**src/rtl/sram_arbiter.sv**
```systemverilog
// Round-robin arbiter for two masters sharing one 16-bit SRAM bus.
// Each access runs as SETUP, STROBE (STROBE_CYCLES long), then HOLD.
module sram_arbiter #(
    parameter int unsigned STROBE_CYCLES = 2
) (
    input  logic        CLK,
    input  logic        RST,
    input  logic        p0_req,
    input  logic        p1_req,
    input  logic        p0_write,
    input  logic        p1_write,
    input  logic [15:0] p0_addr,
    input  logic [15:0] p1_addr,
    input  logic [15:0] p0_wdata,
    input  logic [15:0] p1_wdata,
    output logic        p0_ack,
    output logic        p1_ack,
    output logic [15:0] p0_rdata,
    output logic [15:0] p1_rdata,
    output logic [15:0] mem_addr,
    output logic [15:0] mem_wdata,
    output logic        mem_write,
    input  logic [15:0] mem_rdata,
    output logic        busy,
    output logic [1:0]  grant
);

    typedef enum logic [1:0] {IDLE, SETUP, STROBE, HOLD} state_t;

    state_t      state_q;
    logic        last_q;
    logic [3:0]  cnt_q;
    logic        wr_q;
    logic [1:0]  grant_q;
    logic [15:0] addr_q;
    logic [15:0] wdata_q;
    logic        mem_write_q;
    logic        p0_ack_q;
    logic        p1_ack_q;
    logic [15:0] p0_rdata_q;
    logic [15:0] p1_rdata_q;

    logic        req_any_d;
    logic        pick_d;

    // On a tie the port not served last wins; otherwise the sole requester.
    always_comb begin
        req_any_d = p0_req | p1_req;
        if (p0_req && p1_req) begin
            pick_d = ~last_q;
        end else begin
            pick_d = p1_req;
        end
    end

    always_ff @(posedge CLK) begin
        if (RST) begin
            state_q     <= IDLE;
            last_q      <= 1'b1;
            cnt_q       <= '0;
            wr_q        <= 1'b0;
            grant_q     <= '0;
            addr_q      <= '0;
            wdata_q     <= '0;
            mem_write_q <= 1'b0;
            p0_ack_q    <= 1'b0;
            p1_ack_q    <= 1'b0;
            p0_rdata_q  <= '0;
            p1_rdata_q  <= '0;
        end else begin
            p0_ack_q <= 1'b0;
            p1_ack_q <= 1'b0;
            case (state_q)
                IDLE: begin
                    if (req_any_d) begin
                        state_q <= SETUP;
                        last_q  <= pick_d;
                        grant_q <= pick_d ? 2'b10 : 2'b01;
                        addr_q  <= pick_d ? p1_addr  : p0_addr;
                        wdata_q <= pick_d ? p1_wdata : p0_wdata;
                        wr_q    <= pick_d ? p1_write : p0_write;
                    end
                end
                SETUP: begin
                    state_q     <= STROBE;
                    cnt_q       <= STROBE_CYCLES[3:0];
                    mem_write_q <= wr_q;
                end
                STROBE: begin
                    if (cnt_q == 4'd1) begin
                        // Last strobe edge: close the strobe, capture read data, raise ack.
                        state_q     <= HOLD;
                        mem_write_q <= 1'b0;
                        if (!wr_q) begin
                            if (grant_q[1]) begin
                                p1_rdata_q <= mem_rdata;
                            end else begin
                                p0_rdata_q <= mem_rdata;
                            end
                        end
                        p0_ack_q <= grant_q[0];
                        p1_ack_q <= grant_q[1];
                    end else begin
                        cnt_q <= cnt_q - 4'd1;
                    end
                end
                HOLD: begin
                    state_q <= IDLE;
                    grant_q <= '0;
                end
                default: begin
                    state_q <= IDLE;
                end
            endcase
        end
    end

    assign p0_ack    = p0_ack_q;
    assign p1_ack    = p1_ack_q;
    assign p0_rdata  = p0_rdata_q;
    assign p1_rdata  = p1_rdata_q;
    assign mem_addr  = addr_q;
    assign mem_wdata = wdata_q;
    assign mem_write = mem_write_q;
    assign busy      = (state_q != IDLE);
    assign grant     = grant_q;

endmodule

```
**config.mk**
```make
export PLATFORM = ihp-sg13g2
export DESIGN_NAME = sram_arbiter
export DESIGN_NICKNAME = d
export VERILOG_FILES = /design/src/rtl/sram_arbiter.sv
export SDC_FILE = /design/constraint.sdc
export NUM_CORES = 1
export LEC_CHECK = 0
export BUFFER_PORTS_ARGS = -buffer_cell sg13g2_buf_2
export CORE_UTILIZATION = 25
export CTS_BUF_LIST = sg13g2_buf_8 sg13g2_buf_16
export CTS_CLUSTER_DIAMETER = 100
export DETAILED_ROUTE_END_ITERATION = 16
export MAX_ROUTING_LAYER = Metal4
export PLACE_DENSITY_LB_ADDON = 0.12
export SLEW_MARGIN = 20
export SYNTH_ARGS = -nofsm -noshare
export SYNTH_HDL_FRONTEND = slang
export SYNTH_SLANG_ARGS = --single-unit
```
**constraint.sdc**
```tcl
create_clock -name CLK -period 1.15 [get_ports CLK]
set_input_delay 0.23 -clock CLK [delete_from_list [all_inputs] [get_ports CLK]]
set_output_delay 0.23 -clock CLK [all_outputs]
set_load 0.005 [all_outputs]
```
# --- Word level (Yosys, flattened, before mapping) ---
# Index checks and enable logic that the tools add are counted.
op_classes:
  n_eq_ne: 7
  mux: 14
  multipliers: 0
  n_bitwise: 6
  n_div: 0
  shift: 0
  order_cmp: 0
  n_addsub: 1
  n_reduce_logical: 13
op_table:
  columns: ["op", "n"]
  rows:
  - ["$mux 16", 2]
  - ["$reduce_and 2->1", 5]
  - ["$mux 2", 4]
  - ["$pmux 2 s4", 1]
  - ["$pmux 4 s2", 1]
  - ["$reduce_and 4->1", 2]
  - ["$ne 2x2->1 const B", 3]
  - ["$reduce_bool 2->1", 3]
  - ["$not 1->1", 5]
  - ["$eq 2x2->1 const B", 2]
  - ["$eq 4x1->1 const B", 1]
  - ["$mux 4", 1]
  - ["$pmux 2 s2", 1]
  - ["$sub 4x1->4 const B", 1]
  - ["$mux 1", 3]
  - ["$reduce_or 3->1", 1]
  - ["$eq 2x1->1 const B", 1]
  - ["$logic_not 2->1", 1]
  - ["$pmux 1 s2", 1]
  - ["$logic_and 1x1->1", 1]
  - ["$or 1x1->1", 1]
word_totals:
  out_inout_bits: 70
  ramBits: 0
  inputBits: 86
  latchBits: 0
  register_bits: 77
  romBits: 0
  n_memories: 0
  elab_cells: 53

# --- Longest topological paths before layout ---
# Gate-level depths: netlist of run 1.
depth:
  ltp_word: 5
  mapped_depth: 7

# --- Least setup slack after synthesis of run 1 ---
# Ideal clock, no wire load.
synth_path:
  path_type: "register to register"
  startpoint: "reg state_q[1]"
  endpoint: "reg p1_rdata_q[10], in the netlist p1_rdata[10]"
  synth_period_minus_slack_ns: 0.927
  path_slack_ns: 0.223
  t_required_ns: 1.023
  stages_incl_launch_ff: 7
  setup_time_ns: 0.127
  arrival_ns: 0.800
  path_cell_list: "dfrbpq_1 -> nor2b_2 -> and4_1 -> buf_8 -> buf_16 -> nand2_2 -> a21oi_2"
synth_via:
  elab_chain_cells: 2
synth_lines:
  columns: ["element", "line_no", "source"]
  rows:
  - ["start, declared", "30", "state_t state_q;"]
  - ["start signal, assigned", "58", "state_q <= IDLE;"]
  - ["start signal, assigned", "76", "state_q <= SETUP;"]
  - ["start signal, assigned", "85", "state_q <= STROBE;"]
  - ["$eq 2x2->1", "73", "case (state_q)"]
  - ["$reduce_and 4->1 (no line)", null, null]
  - ["end signal, assigned", "96", "p1_rdata_q <= mem_rdata;"]
  - ["end, declared", "41", "logic [15:0] p1_rdata_q;"]
# Every way passes these cells.
# A chain may end at the register's enable or synchronous reset.

# --- Worst setup path in the final report of run 1 ---
layout_path:
  startpoint: "reg state_q[0]"
  endpoint: "reg p1_rdata_q[5], in the netlist p1_rdata[5]"
# Same word-level chain as after synthesis.

==> impl_metrics.csv, run 1 <==
group,metric,value,unit
setup_path,crit_path_end_kind,"flip-flop",
detailed_routing,ant_nets,0,
grt,grt_pass1_wl,24.5,mm
synthesis,synth-seq-area-share,55.0,%
synthesis,netlist_area,0.00686,mm²
setup_path,reg2reg_slack,0.07,ns
finish,fin_nets,750,
placed_design,place_ws,-0.0127,ns
synthesis,synth-compound-area-share,21.7,%
floorplan,taps,0,
setup_path,crit_chain,"buf_2, nor2_2, and4_1, buf_2, nand2_2, a21oi_2",
placed_design,routabilityCongestion,0.697,
setup_path,cpMaxStageDelayCell,"and4_1",
floorplan,fp.dieArea,0.0403,mm²
synthesis,synth.most_common_cell,"dfrbpq_1",
grt,antenna_found_initial,0,
floorplan,die_h,201,µm
power,finalPower,7630,µW
setup_path,cp_slowest_stage_delay,0.24,ns
power,irDropWorstVdd,12.8,mV
detailed_routing,drt_iter0_drc,109,
sta,setup_viol,0,
synthesis,yosysTopAreaCell,"dfrbpq_1",
run_status,status,"complete, but fails checks",
synthesis,synth_mux_area_share,0,%
worst_hold_path,worstHoldStart,"p1_wdata[12]",
synthesis,synth_common_cells,"dfrbpq_1 (77), nand2_1 (68), a21oi_1 (54)",
floorplan,initial_core_util,25.6,%
power,leakage,1.11,µW
sta,finalHoldViolations,0,
detailed_routing,drtPass1Iterations,4,
setup_path,crit_buf_inv,2,
worst_hold_path,whs_endpoint,"mem_wdata[12]$_SDFFE_PP0P_",
finish,drive_gt1_share,36.2,%
synthesis,synth_cell_type_count,32,
synthesis,synth_cells,388,
synthesis,synth-xor-area-share,0,%
worst_hold_path,hp-class,"in -> reg",
grt,grt_pass1_vias,3672,
synthesis,netlist.area_leader.share,55.0,%
detailed_routing,wl_per_cell,24.9,µm
detailed_routing,route.metal3.wl,7.71,mm
setup_path,r2r-end,"p1_rdata[5]$_SDFFE_PP0P_",
cts,cts-root-buf,"buf_8",
worst_hold_path,whs_path_depth,3,
detailed_routing,via_per_inst,5.04,
cts,cts_buffers,17,
cts,cts.sinks,77,
setup_path,cp.arrival,1.24,ns
sta,period_share,93.5,%
run_status,failed_checks,"fanout limit",
finish,antenna_cells,0,
synthesis,ys_top_cells_by_area,"dfrbpq_1 (55%), nand2_1 (7.2%), a21oi_1 (7.1%)",
synthesis,synth_comb_area_leader,"compound AO/OA/AOI/OAI gates",
sta,drv_slew,0,
detailed_routing,wl_metal4,97,µm
setup_path,r2r-start,"state_q[0]$_SDFFE_PP0P_",
setup_path,crit_cells,6,
setup_path,critical_path.top_delay_family,"simple AND/OR/NAND/NOR gates",
floorplan,core,0.0268,mm²
setup_path,ff2ff_path_depth,6,
detailed_routing,wl_metal2,8.77,mm
placed_design,port_buffers,155,
cts,cts_tree,"built",
synthesis,ys_ff_latch,77,
sta,finalCriticalPeriod,1.08,ns
setup_path,path_class,"reg -> reg",
sta,relSlewSlack,90.0,%
cts,cts_htree_levels,4,
sta,grt_setup_unrepaired,"true",
floorplan,rows,43,
setup_path,crit_required,1.32,ns
sta,clock_skew,0.00856,ns
synthesis,synth_flop_cell,"dfrbpq_1",
placed_design,detailed_place_hpwl,13.7,mm
power,power.density,781,mW/mm²
detailed_routing,post-route-drc-count,0,
setup_path,cp_common_cell,"buf_2",
grt,grt_max_degree,17,
setup_path,path_max_fanout,8,
floorplan,die_x,201,µm
detailed_routing,num_vias,3352,
cts,clk_pin_slew,0.03,ns
cts,clockBufferDepth,2,
grt,grt-ovfl-total,0,
synthesis,postSynthAreaPerCell,17.7,µm²
grt,grt_usage,7.61,%
sta,fmax,930,MHz
floorplan,boundaryPins,156,
sta,drv_fanout,1,
setup_path,start_kind,"flip-flop",
synthesis,ys_warn_count,1,
finish,syn2layout_area_growth,42.3,%
sta,worst_slew_pin_slew,0.250,ns
detailed_routing,totalWireLength,16.6,mm
synthesis,synthSimpleGateAreaFrac,16.8,%
run,cap_violations,0,
cts,clk_latency,0.30,ns
sta,finalWorstSetupSlack,0.0749,ns
[layout by cell type (no fill, tap or decap), types with 20 or more instances in the layout]
| cell type | instances |
|---|---|
| a21oi_1 | 54 |
| tiehi | 77 |
| buf_2 | 165 |
| a21oi_2 | 20 |
| buf_1 | 38 |
| nand2_2 | 21 |
| nand2_1 | 68 |
| dfrbpq_1 | 77 |
| a22oi_1 | 20 |
| o21ai_1 | 32 |
[routing by layer]
layer   vias to the layer above  track usage, %  share of wire (%)
Metal4                        0               0               0.59
Metal1                     1875               -                  -
Metal5                        -               -                  0
Metal3                       17            9.19                 47
Metal2                     1460            13.2                 53
[per-stage QoR]
stage | cells | instance area [µm²] | utilization (%) | hold slack [ns] | setup TNS (ns)
3_5_place_dp | 645 | 8980 | 33.5 | 0.284 | -0.0158
5_1_grt | 665 | 9770 | 36.4 | 0.0720 | -0.00267
2_1_floorplan | 464 | 7420 | - | 0.273 | 0
4_1_cts | 665 | 9750 | 36.3 | 0.0725 | 0
3_3_place_gp | 645 | 8980 | 33.5 | 0.279 | 0
6_report | 665 | 9770 | 36.4 | 0.103 | 0
[state kept, by name (all words and copies together) (netlist names)]
name	flops
last_q	1
mem_wdata	16
p0_rdata	16
wr_q	1
p1_ack	1
state_q	2
mem_addr	16
cnt_q	4
mem_write	1
p1_rdata	16
p0_ack	1
grant	2
[how the worst max path moves through the flow]
stage | from | endpoint | slack [ns]
6_report | state_q[0]$_SDFFE_PP0P_ | p1_rdata[5]$_SDFFE_PP0P_ | 0.07
2_1_floorplan | state_q[1]$_SDFFE_PP0P_ | p1_rdata[10]$_SDFFE_PP0P_ | 0.22
5_1_grt | state_q[0]$_SDFFE_PP0P_ | p1_rdata[2]$_SDFFE_PP0P_ | -0.002
4_1_cts | state_q[1]$_SDFFE_PP0P_ | mem_wdata[9]$_SDFFE_PP0P_ | 0.02
3_5_place_dp | p1_req | mem_wdata[9]$_SDFFE_PP0P_ | -0.01
3_3_place_gp | p1_req | mem_wdata[6]$_SDFFE_PP0P_ | 0.03
[kinds of logic (layout without fill, tap and decap cells)]
family	count (synthesis)	in the layout
and+or+nand+nor	133	133
other	1	77
buffers and inverters	35	236
AOI/OAI and AO/OA	142	142
DFF	77	77
[tightest hold or removal path: stages]
cell     delay (ns)
buf_2          0.06
nand2_1        0.03
a21oi_1        0.05
[cell type report]
| class | instances | area (µm²) |
|---|---|---|
| clock buffers | 17 | 749 |
| clock inverters | 3 | 16.3 |
| fillers | 1800 | 17100 |
| inverters | 3 | 16.3 |
| multi-input cells | 275 | 2650 |
| flip-flops and latches | 77 | 3770 |
| tie cells | 77 | 559 |
| repair buffers | 213 | 2000 |
[power breakdown]
part / total [µW] / internal, µW / switching (µW)
sequential: 3900 / 3840 / 64.1
combinational: 748 / 360 / 388
clock: 2980 / 2090 / 890
[what timing repair did]
item / in CTS / in global routing
endpoints found under the setup margin: 1 / 37
hold buffers: 0 / 0
hold endpoints to repair: 0 / 0
gates resized for setup: 1 / 6
gates cloned: 0 / 0
setup buffers: 0 / 0
Note: power is estimated with default switching activity, not from simulation.
==> run 2: changes to the inputs <==
--- a/config.mk
+++ b/config.mk
@@ -11,7 +11,7 @@
 export CTS_CLUSTER_DIAMETER = 100
 export DETAILED_ROUTE_END_ITERATION = 16
 export MAX_ROUTING_LAYER = Metal4
-export PLACE_DENSITY_LB_ADDON = 0.12
+export PLACE_DENSITY = 0.45
 export SLEW_MARGIN = 20
 export SYNTH_ARGS = -nofsm -noshare
 export SYNTH_HDL_FRONTEND = slang
==> run 2 against run 1 <==
  * Power barely moved
  * Largest power group unchanged
  * Fmax rose by 2.1%
  * Critical path depth fell by 1
  * Cell area fell by 1.2%
  * Critical path type unchanged
  * Sequential share of layout area rose by 0.47 points
  * Clock power barely moved
  * Via count fell by 0.57%
  * Worst setup slack improved by 0.022 ns
  * Clock skew barely moved
  * Combinational power fell by 2%
  * Utilization fell by 0.44 points
  * The flow still finishes with violations (fanout limit)
  * Sequential power barely moved
==> impl_metrics.csv, run 2 (same netlist as run 1, synthesis figures left out) <==
group,metric,value,unit
grt,metal2_usage,14.2,%
finish,final_cell_mix,"buf_2 (165), dfrbpq_1 (77), tiehi (77)",
grt,antenna_found_initial,0,
power,p_seq_share,51.3,%
placed_design,detailed_place_hpwl,13.9,mm
setup_path,r2r-end,"p1_rdata[0]$_SDFFE_PP0P_",
grt,grt-ovfl-total,0,
finish,final_common_cell,"buf_2",
detailed_routing,post-route-drc-count,0,
sta,drv_fanout,1,
floorplan,boundaryPins,156,
detailed_routing,drtPass1Iterations,4,
detailed_routing,via_per_inst,5.07,
power,clkPwrFrac,39.1,%
sta,relSlewSlack,90.6,%
setup_path,crit_path_end_kind,"flip-flop",
setup_path,crit_required,1.32,ns
sta,worst_slew_pin_slew,0.235,ns
detailed_routing,num_vias,3333,
power,power.net_switching,1350,µW
worst_hold_path,worstHoldStart,"p1_addr[14]",
finish,drive_gt1_share,35.9,%
grt,grt_pass1_wl,25.5,mm
run,cap_violations,0,
sta,whs,0.0964,ns
setup_path,path_class,"reg -> reg",
sta,setup_viol,0,
setup_path,cp_slowest_stage_delay,0.22,ns
grt,grt_max_degree,17,
cts,cts_htree_levels,4,
detailed_routing,totalWireLength,17.0,mm
cts,clk_pin_slew,0.03,ns
setup_path,cp.arrival,1.23,ns
setup_path,start_kind,"flip-flop",
setup_path,crit_buf_inv,1,
grt,grt_busiest_layer,"Metal2",
placed_design,routabilityCongestion,0.709,
floorplan,die_h,201,µm
power,irDropWorstVdd,8.47,mV
cts,postCtsHoldBufs,0,
cts,cts-root-buf,"buf_8",
floorplan,rows,43,
sta,clock_skew,0.00851,ns
detailed_routing,drt_iter0_drc,100,
floorplan,fp.dieArea,0.0403,mm²
detailed_routing,ant_nets,0,
sta,fin_tns_setup,0,ns
power,swShare,17.7,%
power,leakage,1.12,µW
floorplan,initial_core_util,25.6,%
worst_hold_path,hp-class,"in -> reg",
cts,clockBufferDepth,2,
cts,clk_latency,0.30,ns
finish,antenna_cells,0,
run_status,failed_checks,"fanout limit",
floorplan,die_x,201,µm
worst_hold_path,whs_path_depth,3,
setup_path,ff2ff_path_depth,5,
setup_path,critical_path.top_delay_family,"simple AND/OR/NAND/NOR gates",
sta,drv_slew,0,
placed_design,port_buffers,155,
floorplan,core,0.0268,mm²
finish,regArea,0.00377,mm²
grt,gr-usage-metal3,9.13,%
sta,finalCriticalPeriod,1.05,ns
power,power.density,790,mW/mm²
worst_hold_path,whs_endpoint,"mem_addr[14]$_SDFFE_PP0P_",
floorplan,taps,0,
grt,grt_usage,7.89,%
run_status,status,"complete, but fails checks",
cts,cts_buffers,17,
cts,cts_tree,"built",
cts,cts.sinks,77,
power,p_comb_share,9.7,%
setup_path,cpMaxStageDelayCell,"dfrbpq_1",
power,p_int,6280,µW
grt,metal4_usage,0.0111,%
sta,fmax,950,MHz
setup_path,path_max_fanout,5,
setup_path,reg2reg_slack,0.1,ns
sta,finalHoldViolations,0,
sta,period_share,91.6,%
finish,fin_nets,742,
detailed_routing,wl_per_cell,25.9,µm
finish,syn2layout_area_growth,40.6,%
finish,nFillCells,1777,
setup_path,r2r-start,"state_q[1]$_SDFFE_PP0P_",
setup_path,crit_chain,"nor2b_2, and4_1, buf_1, nand2_1, a21oi_1",
finish,multi_input_area,0.00265,mm²
grt,grt_pass1_vias,3703,
-- run 2: metal layers --
metal   part of all wire, %  vias to the layer above  routed length [µm]
Metal1                    -                     1859                   -
Metal2                   54                     1452                9270
Metal3                   45                       22                7630
Metal4                 0.81                        0                 138
Metal5                    0                        -                   0
-- run 2: repair_timing --
item | CTS | global route
endpoints found under the setup margin | 0 | 10
setup buffers | 0 | 2
resized for setup | 0 | 1
-- run 2: worst max-delay path by stage --
stage,slack [ns],from,depth (start not counted),to
finish,0.1,state_q[1]$_SDFFE_PP0P_,5,p1_rdata[0]$_SDFFE_PP0P_
global route,-0.005,state_q[0]$_SDFFE_PP0P_,7,mem_wdata[5]$_SDFFE_PP0P_
CTS,0.06,state_q[0]$_SDFFE_PP0P_,7,mem_addr[15]$_SDFFE_PP0P_
detailed placement,0.07,state_q[0]$_SDFFE_PP0P_,5,mem_addr[9]$_SDFFE_PP0P_
global placement,0.08,state_q[0]$_SDFFE_PP0P_,5,mem_addr[8]$_SDFFE_PP0P_
floorplan,0.22,state_q[1]$_SDFFE_PP0P_,6,p1_rdata[10]$_SDFFE_PP0P_
-- run 2: cell type report --
type                       count  area share [%]
clock buffer                  17            7.77
clock inverter                 3           0.169
inverter                       3           0.169
tie                           77            5.79
sequential                    77            39.1
timing repair buffer         205            19.6
multi-input combinational    275            27.4
-- run 2: through the flow --
step | worst slack, ns | util [%] | cells | total power [µW] | cell area [µm²]
6_report | 0.0969 | 36.0 | 657 | 7620 | 9650
5_1_grt | -0.00483 | 36.0 | 657 | 7920 | 9650
4_1_cts | 0.0593 | 35.9 | 655 | 7710 | 9630
3_5_place_dp | 0.0677 | 33.0 | 635 | 4680 | 8870
3_3_place_gp | 0.0791 | 33.0 | 635 | 4670 | 8870
2_1_floorplan | 0.223 | - | 464 | 4310 | 7420
-- run 2: worst reg2reg max path, stage delays in order, from the launching register on --
cell and delay (ns):
dfrbpq_1 0.22, nor2b_2 0.17, and4_1 0.21, buf_1 0.17
nand2_1 0.09, a21oi_1 0.07
-- run 2: power groups by stage --
stage | clock network, µW | logic (µW) | registers (µW)
3_3_place_gp | 0 | 730 | 3940
2_1_floorplan | 0 | 380 | 3930
4_1_cts | 3060 | 738 | 3910
3_5_place_dp | 0 | 735 | 3940
5_1_grt | 3170 | 827 | 3920
6_report | 2980 | 736 | 3910
==> run 3: changes to the inputs <==
==> constraint.sdc (replaced) <==
create_clock -name CLK -period 1.2 [get_ports CLK]
set_input_delay 0.24 -clock CLK [delete_from_list [all_inputs] [get_ports CLK]]
set_output_delay 0.24 -clock CLK [all_outputs]
set_load 0.005 [all_outputs]
==> run 3 against run 2 <==
  * The flow still finishes with violations (fanout limit)
  * Worst hold slack gained 0.015 ns
  * Flip-flop and latch count is the same
  * Combinational power shrank 6.5%
  * Fmax shrank 3.0%
  * Sequential power shrank 4%
  * Cell count grew 0.30%
  * Largest power group unchanged
==> impl_metrics.csv, run 3 (same netlist as run 1, synthesis figures left out) <==
group,metric,value,unit
placed_design,place_ws,0.0991,ns
setup_path,cpMaxStageDelayCell,"dfrbpq_1",
sta,setup_viol,0,
detailed_routing,wl_metal2,9.31,mm
grt,grt_pass1_wl,25.7,mm
detailed_routing,num_vias,3412,
cts,clk_pin_slew,0.03,ns
finish,antenna_cells,0,
floorplan,die_x,201,µm
sta,clock_skew,0.00683,ns
setup_path,cp_slowest_stage_delay,0.23,ns
power,p_int,6000,µW
worst_hold_path,hp-class,"in -> reg",
detailed_routing,wl_per_cell,26.2,µm
cts,cts.sinks,77,
setup_path,path_max_fanout,7,
setup_path,cp_common_cell,"buf_1",
setup_path,critical_path.top_delay_family,"buffers and inverters",
detailed_routing,totalWireLength,17.2,mm
setup_path,crit_required,1.38,ns
detailed_routing,post-route-drc-count,0,
grt,grt_pass1_vias,3736,
power,p_comb_share,9.4,%
placed_design,routabilityCongestion,0.706,
detailed_routing,top_layer_used,"Metal4",
cts,cts-root-buf,"buf_8",
setup_path,crit_chain,"buf_1, buf_1, nand3_1, o21ai_1, and2_1",
run,cap_violations,0,
finish,fin_nets,744,
floorplan,rows,43,
run_status,status,"complete, but fails checks",
finish,final_common_cell,"buf_2",
finish,syn2layout_area_growth,40.0,%
placed_design,detailed_place_hpwl,14.2,mm
cts,cts_tree,"built",
sta,relSlewSlack,90.7,%
detailed_routing,drt_iter0_drc,123,
power,power.net_switching,1290,µW
power,leakage,1.13,µW
sta,grt_setup_unrepaired,"false",
floorplan,taps,0,
setup_path,path_class,"reg -> reg",
grt,grt-ovfl-total,0,
grt,grt_usage,7.98,%
cts,clk_latency,0.30,ns
cts,clockBufferDepth,2,
floorplan,fp.dieArea,0.0403,mm²
detailed_routing,wl_metal4,130,µm
cts,cts_htree_levels,4,
finish,final_area,0.00961,mm²
detailed_routing,via_per_inst,5.18,
cts,post-cts-setup-buffer-count,0,
placed_design,port_buffers,155,
run_status,failed_checks,"fanout limit",
power,p_seq_share,51.5,%
cts,postCtsHoldBufs,0,
sta,finalCriticalPeriod,1.09,ns
power,irDropWorstVdd,6.53,mV
power,swShare,17.7,%
sta,worst_slew_pin_slew,0.234,ns
finish,final_util,35.8,%
floorplan,core,0.0268,mm²
finish,final_cell_mix,"buf_2 (167), dfrbpq_1 (77), tiehi (77)",
setup_path,start_kind,"flip-flop",
grt,antenna_found_initial,0,
sta,finalWorstSetupSlack,0.114,ns
floorplan,boundaryPins,156,
detailed_routing,drtPass1Iterations,4,
power,clkPwrFrac,39.1,%
sta,finalHoldViolations,0,
sta,fin_tns_setup,0,ns
sta,fmax,921,MHz
cts,cts_buffers,17,
detailed_routing,ant_nets,0,
power,power.density,759,mW/mm²
cts,ctsResizeCount,0,
sta,period_share,90.5,%
placed_design,placed_area,0.00884,mm²
finish,drive_gt1_share,35.5,%
floorplan,die_h,201,µm
setup_path,cp.arrival,1.26,ns
sta,whs,0.112,ns
setup_path,crit_buf_inv,2,
setup_path,crit_path_end_kind,"flip-flop",
grt,grt_max_degree,17,
sta,drv_slew,0,
sta,drv_fanout,1,
detailed_routing,route.metal3.wl,7.80,mm
floorplan,initial_core_util,25.6,%
==> run 3: cell types whose count changed in the layout (fill, tap and decap cells not counted), sizes merged <==
cell and delta:
buf +2
==> run 3: power groups by stage <==
stage                     registers, µW  logic (µW)  clock network [µW]
after floorplan                    3770         364                   0
after global placement             3780         684                   0
after detailed placement           3790         692                   0
after CTS                          3760         694                2920
after global routing               3770         776                3020
final                              3750         688                2850
==> run 3: per-layer routing <==
| layer | vias to the layer above | global-route usage, % |
|---|---|---|
| Metal1 | 1869 | - |
| Metal2 | 1520 | 14.0 |
| Metal3 | 23 | 9.50 |
| Metal4 | 0 | 0.0777 |
| Metal5 | - | - |
==> run 3: final cells by class <==
class,instances,area (µm²)
fillers,1762,17200
tie cells,77,559
multi-input cells,275,2650
clock buffers,17,749
clock inverters,3,16.3
repair buffers,207,1850
inverters,3,16.3
flip-flops and latches,77,3770
==> run 3: through the flow <==
step,cells,total power [µW]
after floorplan,464,4130
after global placement,639,4460
after detailed placement,639,4480
after CTS,659,7370
after global routing,659,7570
final,659,7290
==> run 3: worst min-delay path: cells and delay by family <==
kind	cells	cell delay [ns]
buf+inv	1	0.06
compound gates	1	0.05
simple gates	1	0.03
==> run 3: worst paths after layout <==
path / startpoint / to / slack (ns) / depth (start not counted)
max: state_q[1]$_SDFFE_PP0P_ / state_q[0]$_SDFFE_PP0P_ / 0.11 / 5
max reg2reg: state_q[1]$_SDFFE_PP0P_ / state_q[0]$_SDFFE_PP0P_ / 0.11 / 5
min: p1_addr[13] / mem_addr[13]$_SDFFE_PP0P_ / 0.11 / 3
min reg2reg: p1_rdata[0]$_SDFFE_PP0P_ / p1_rdata[0]$_SDFFE_PP0P_ / 0.29 / 2
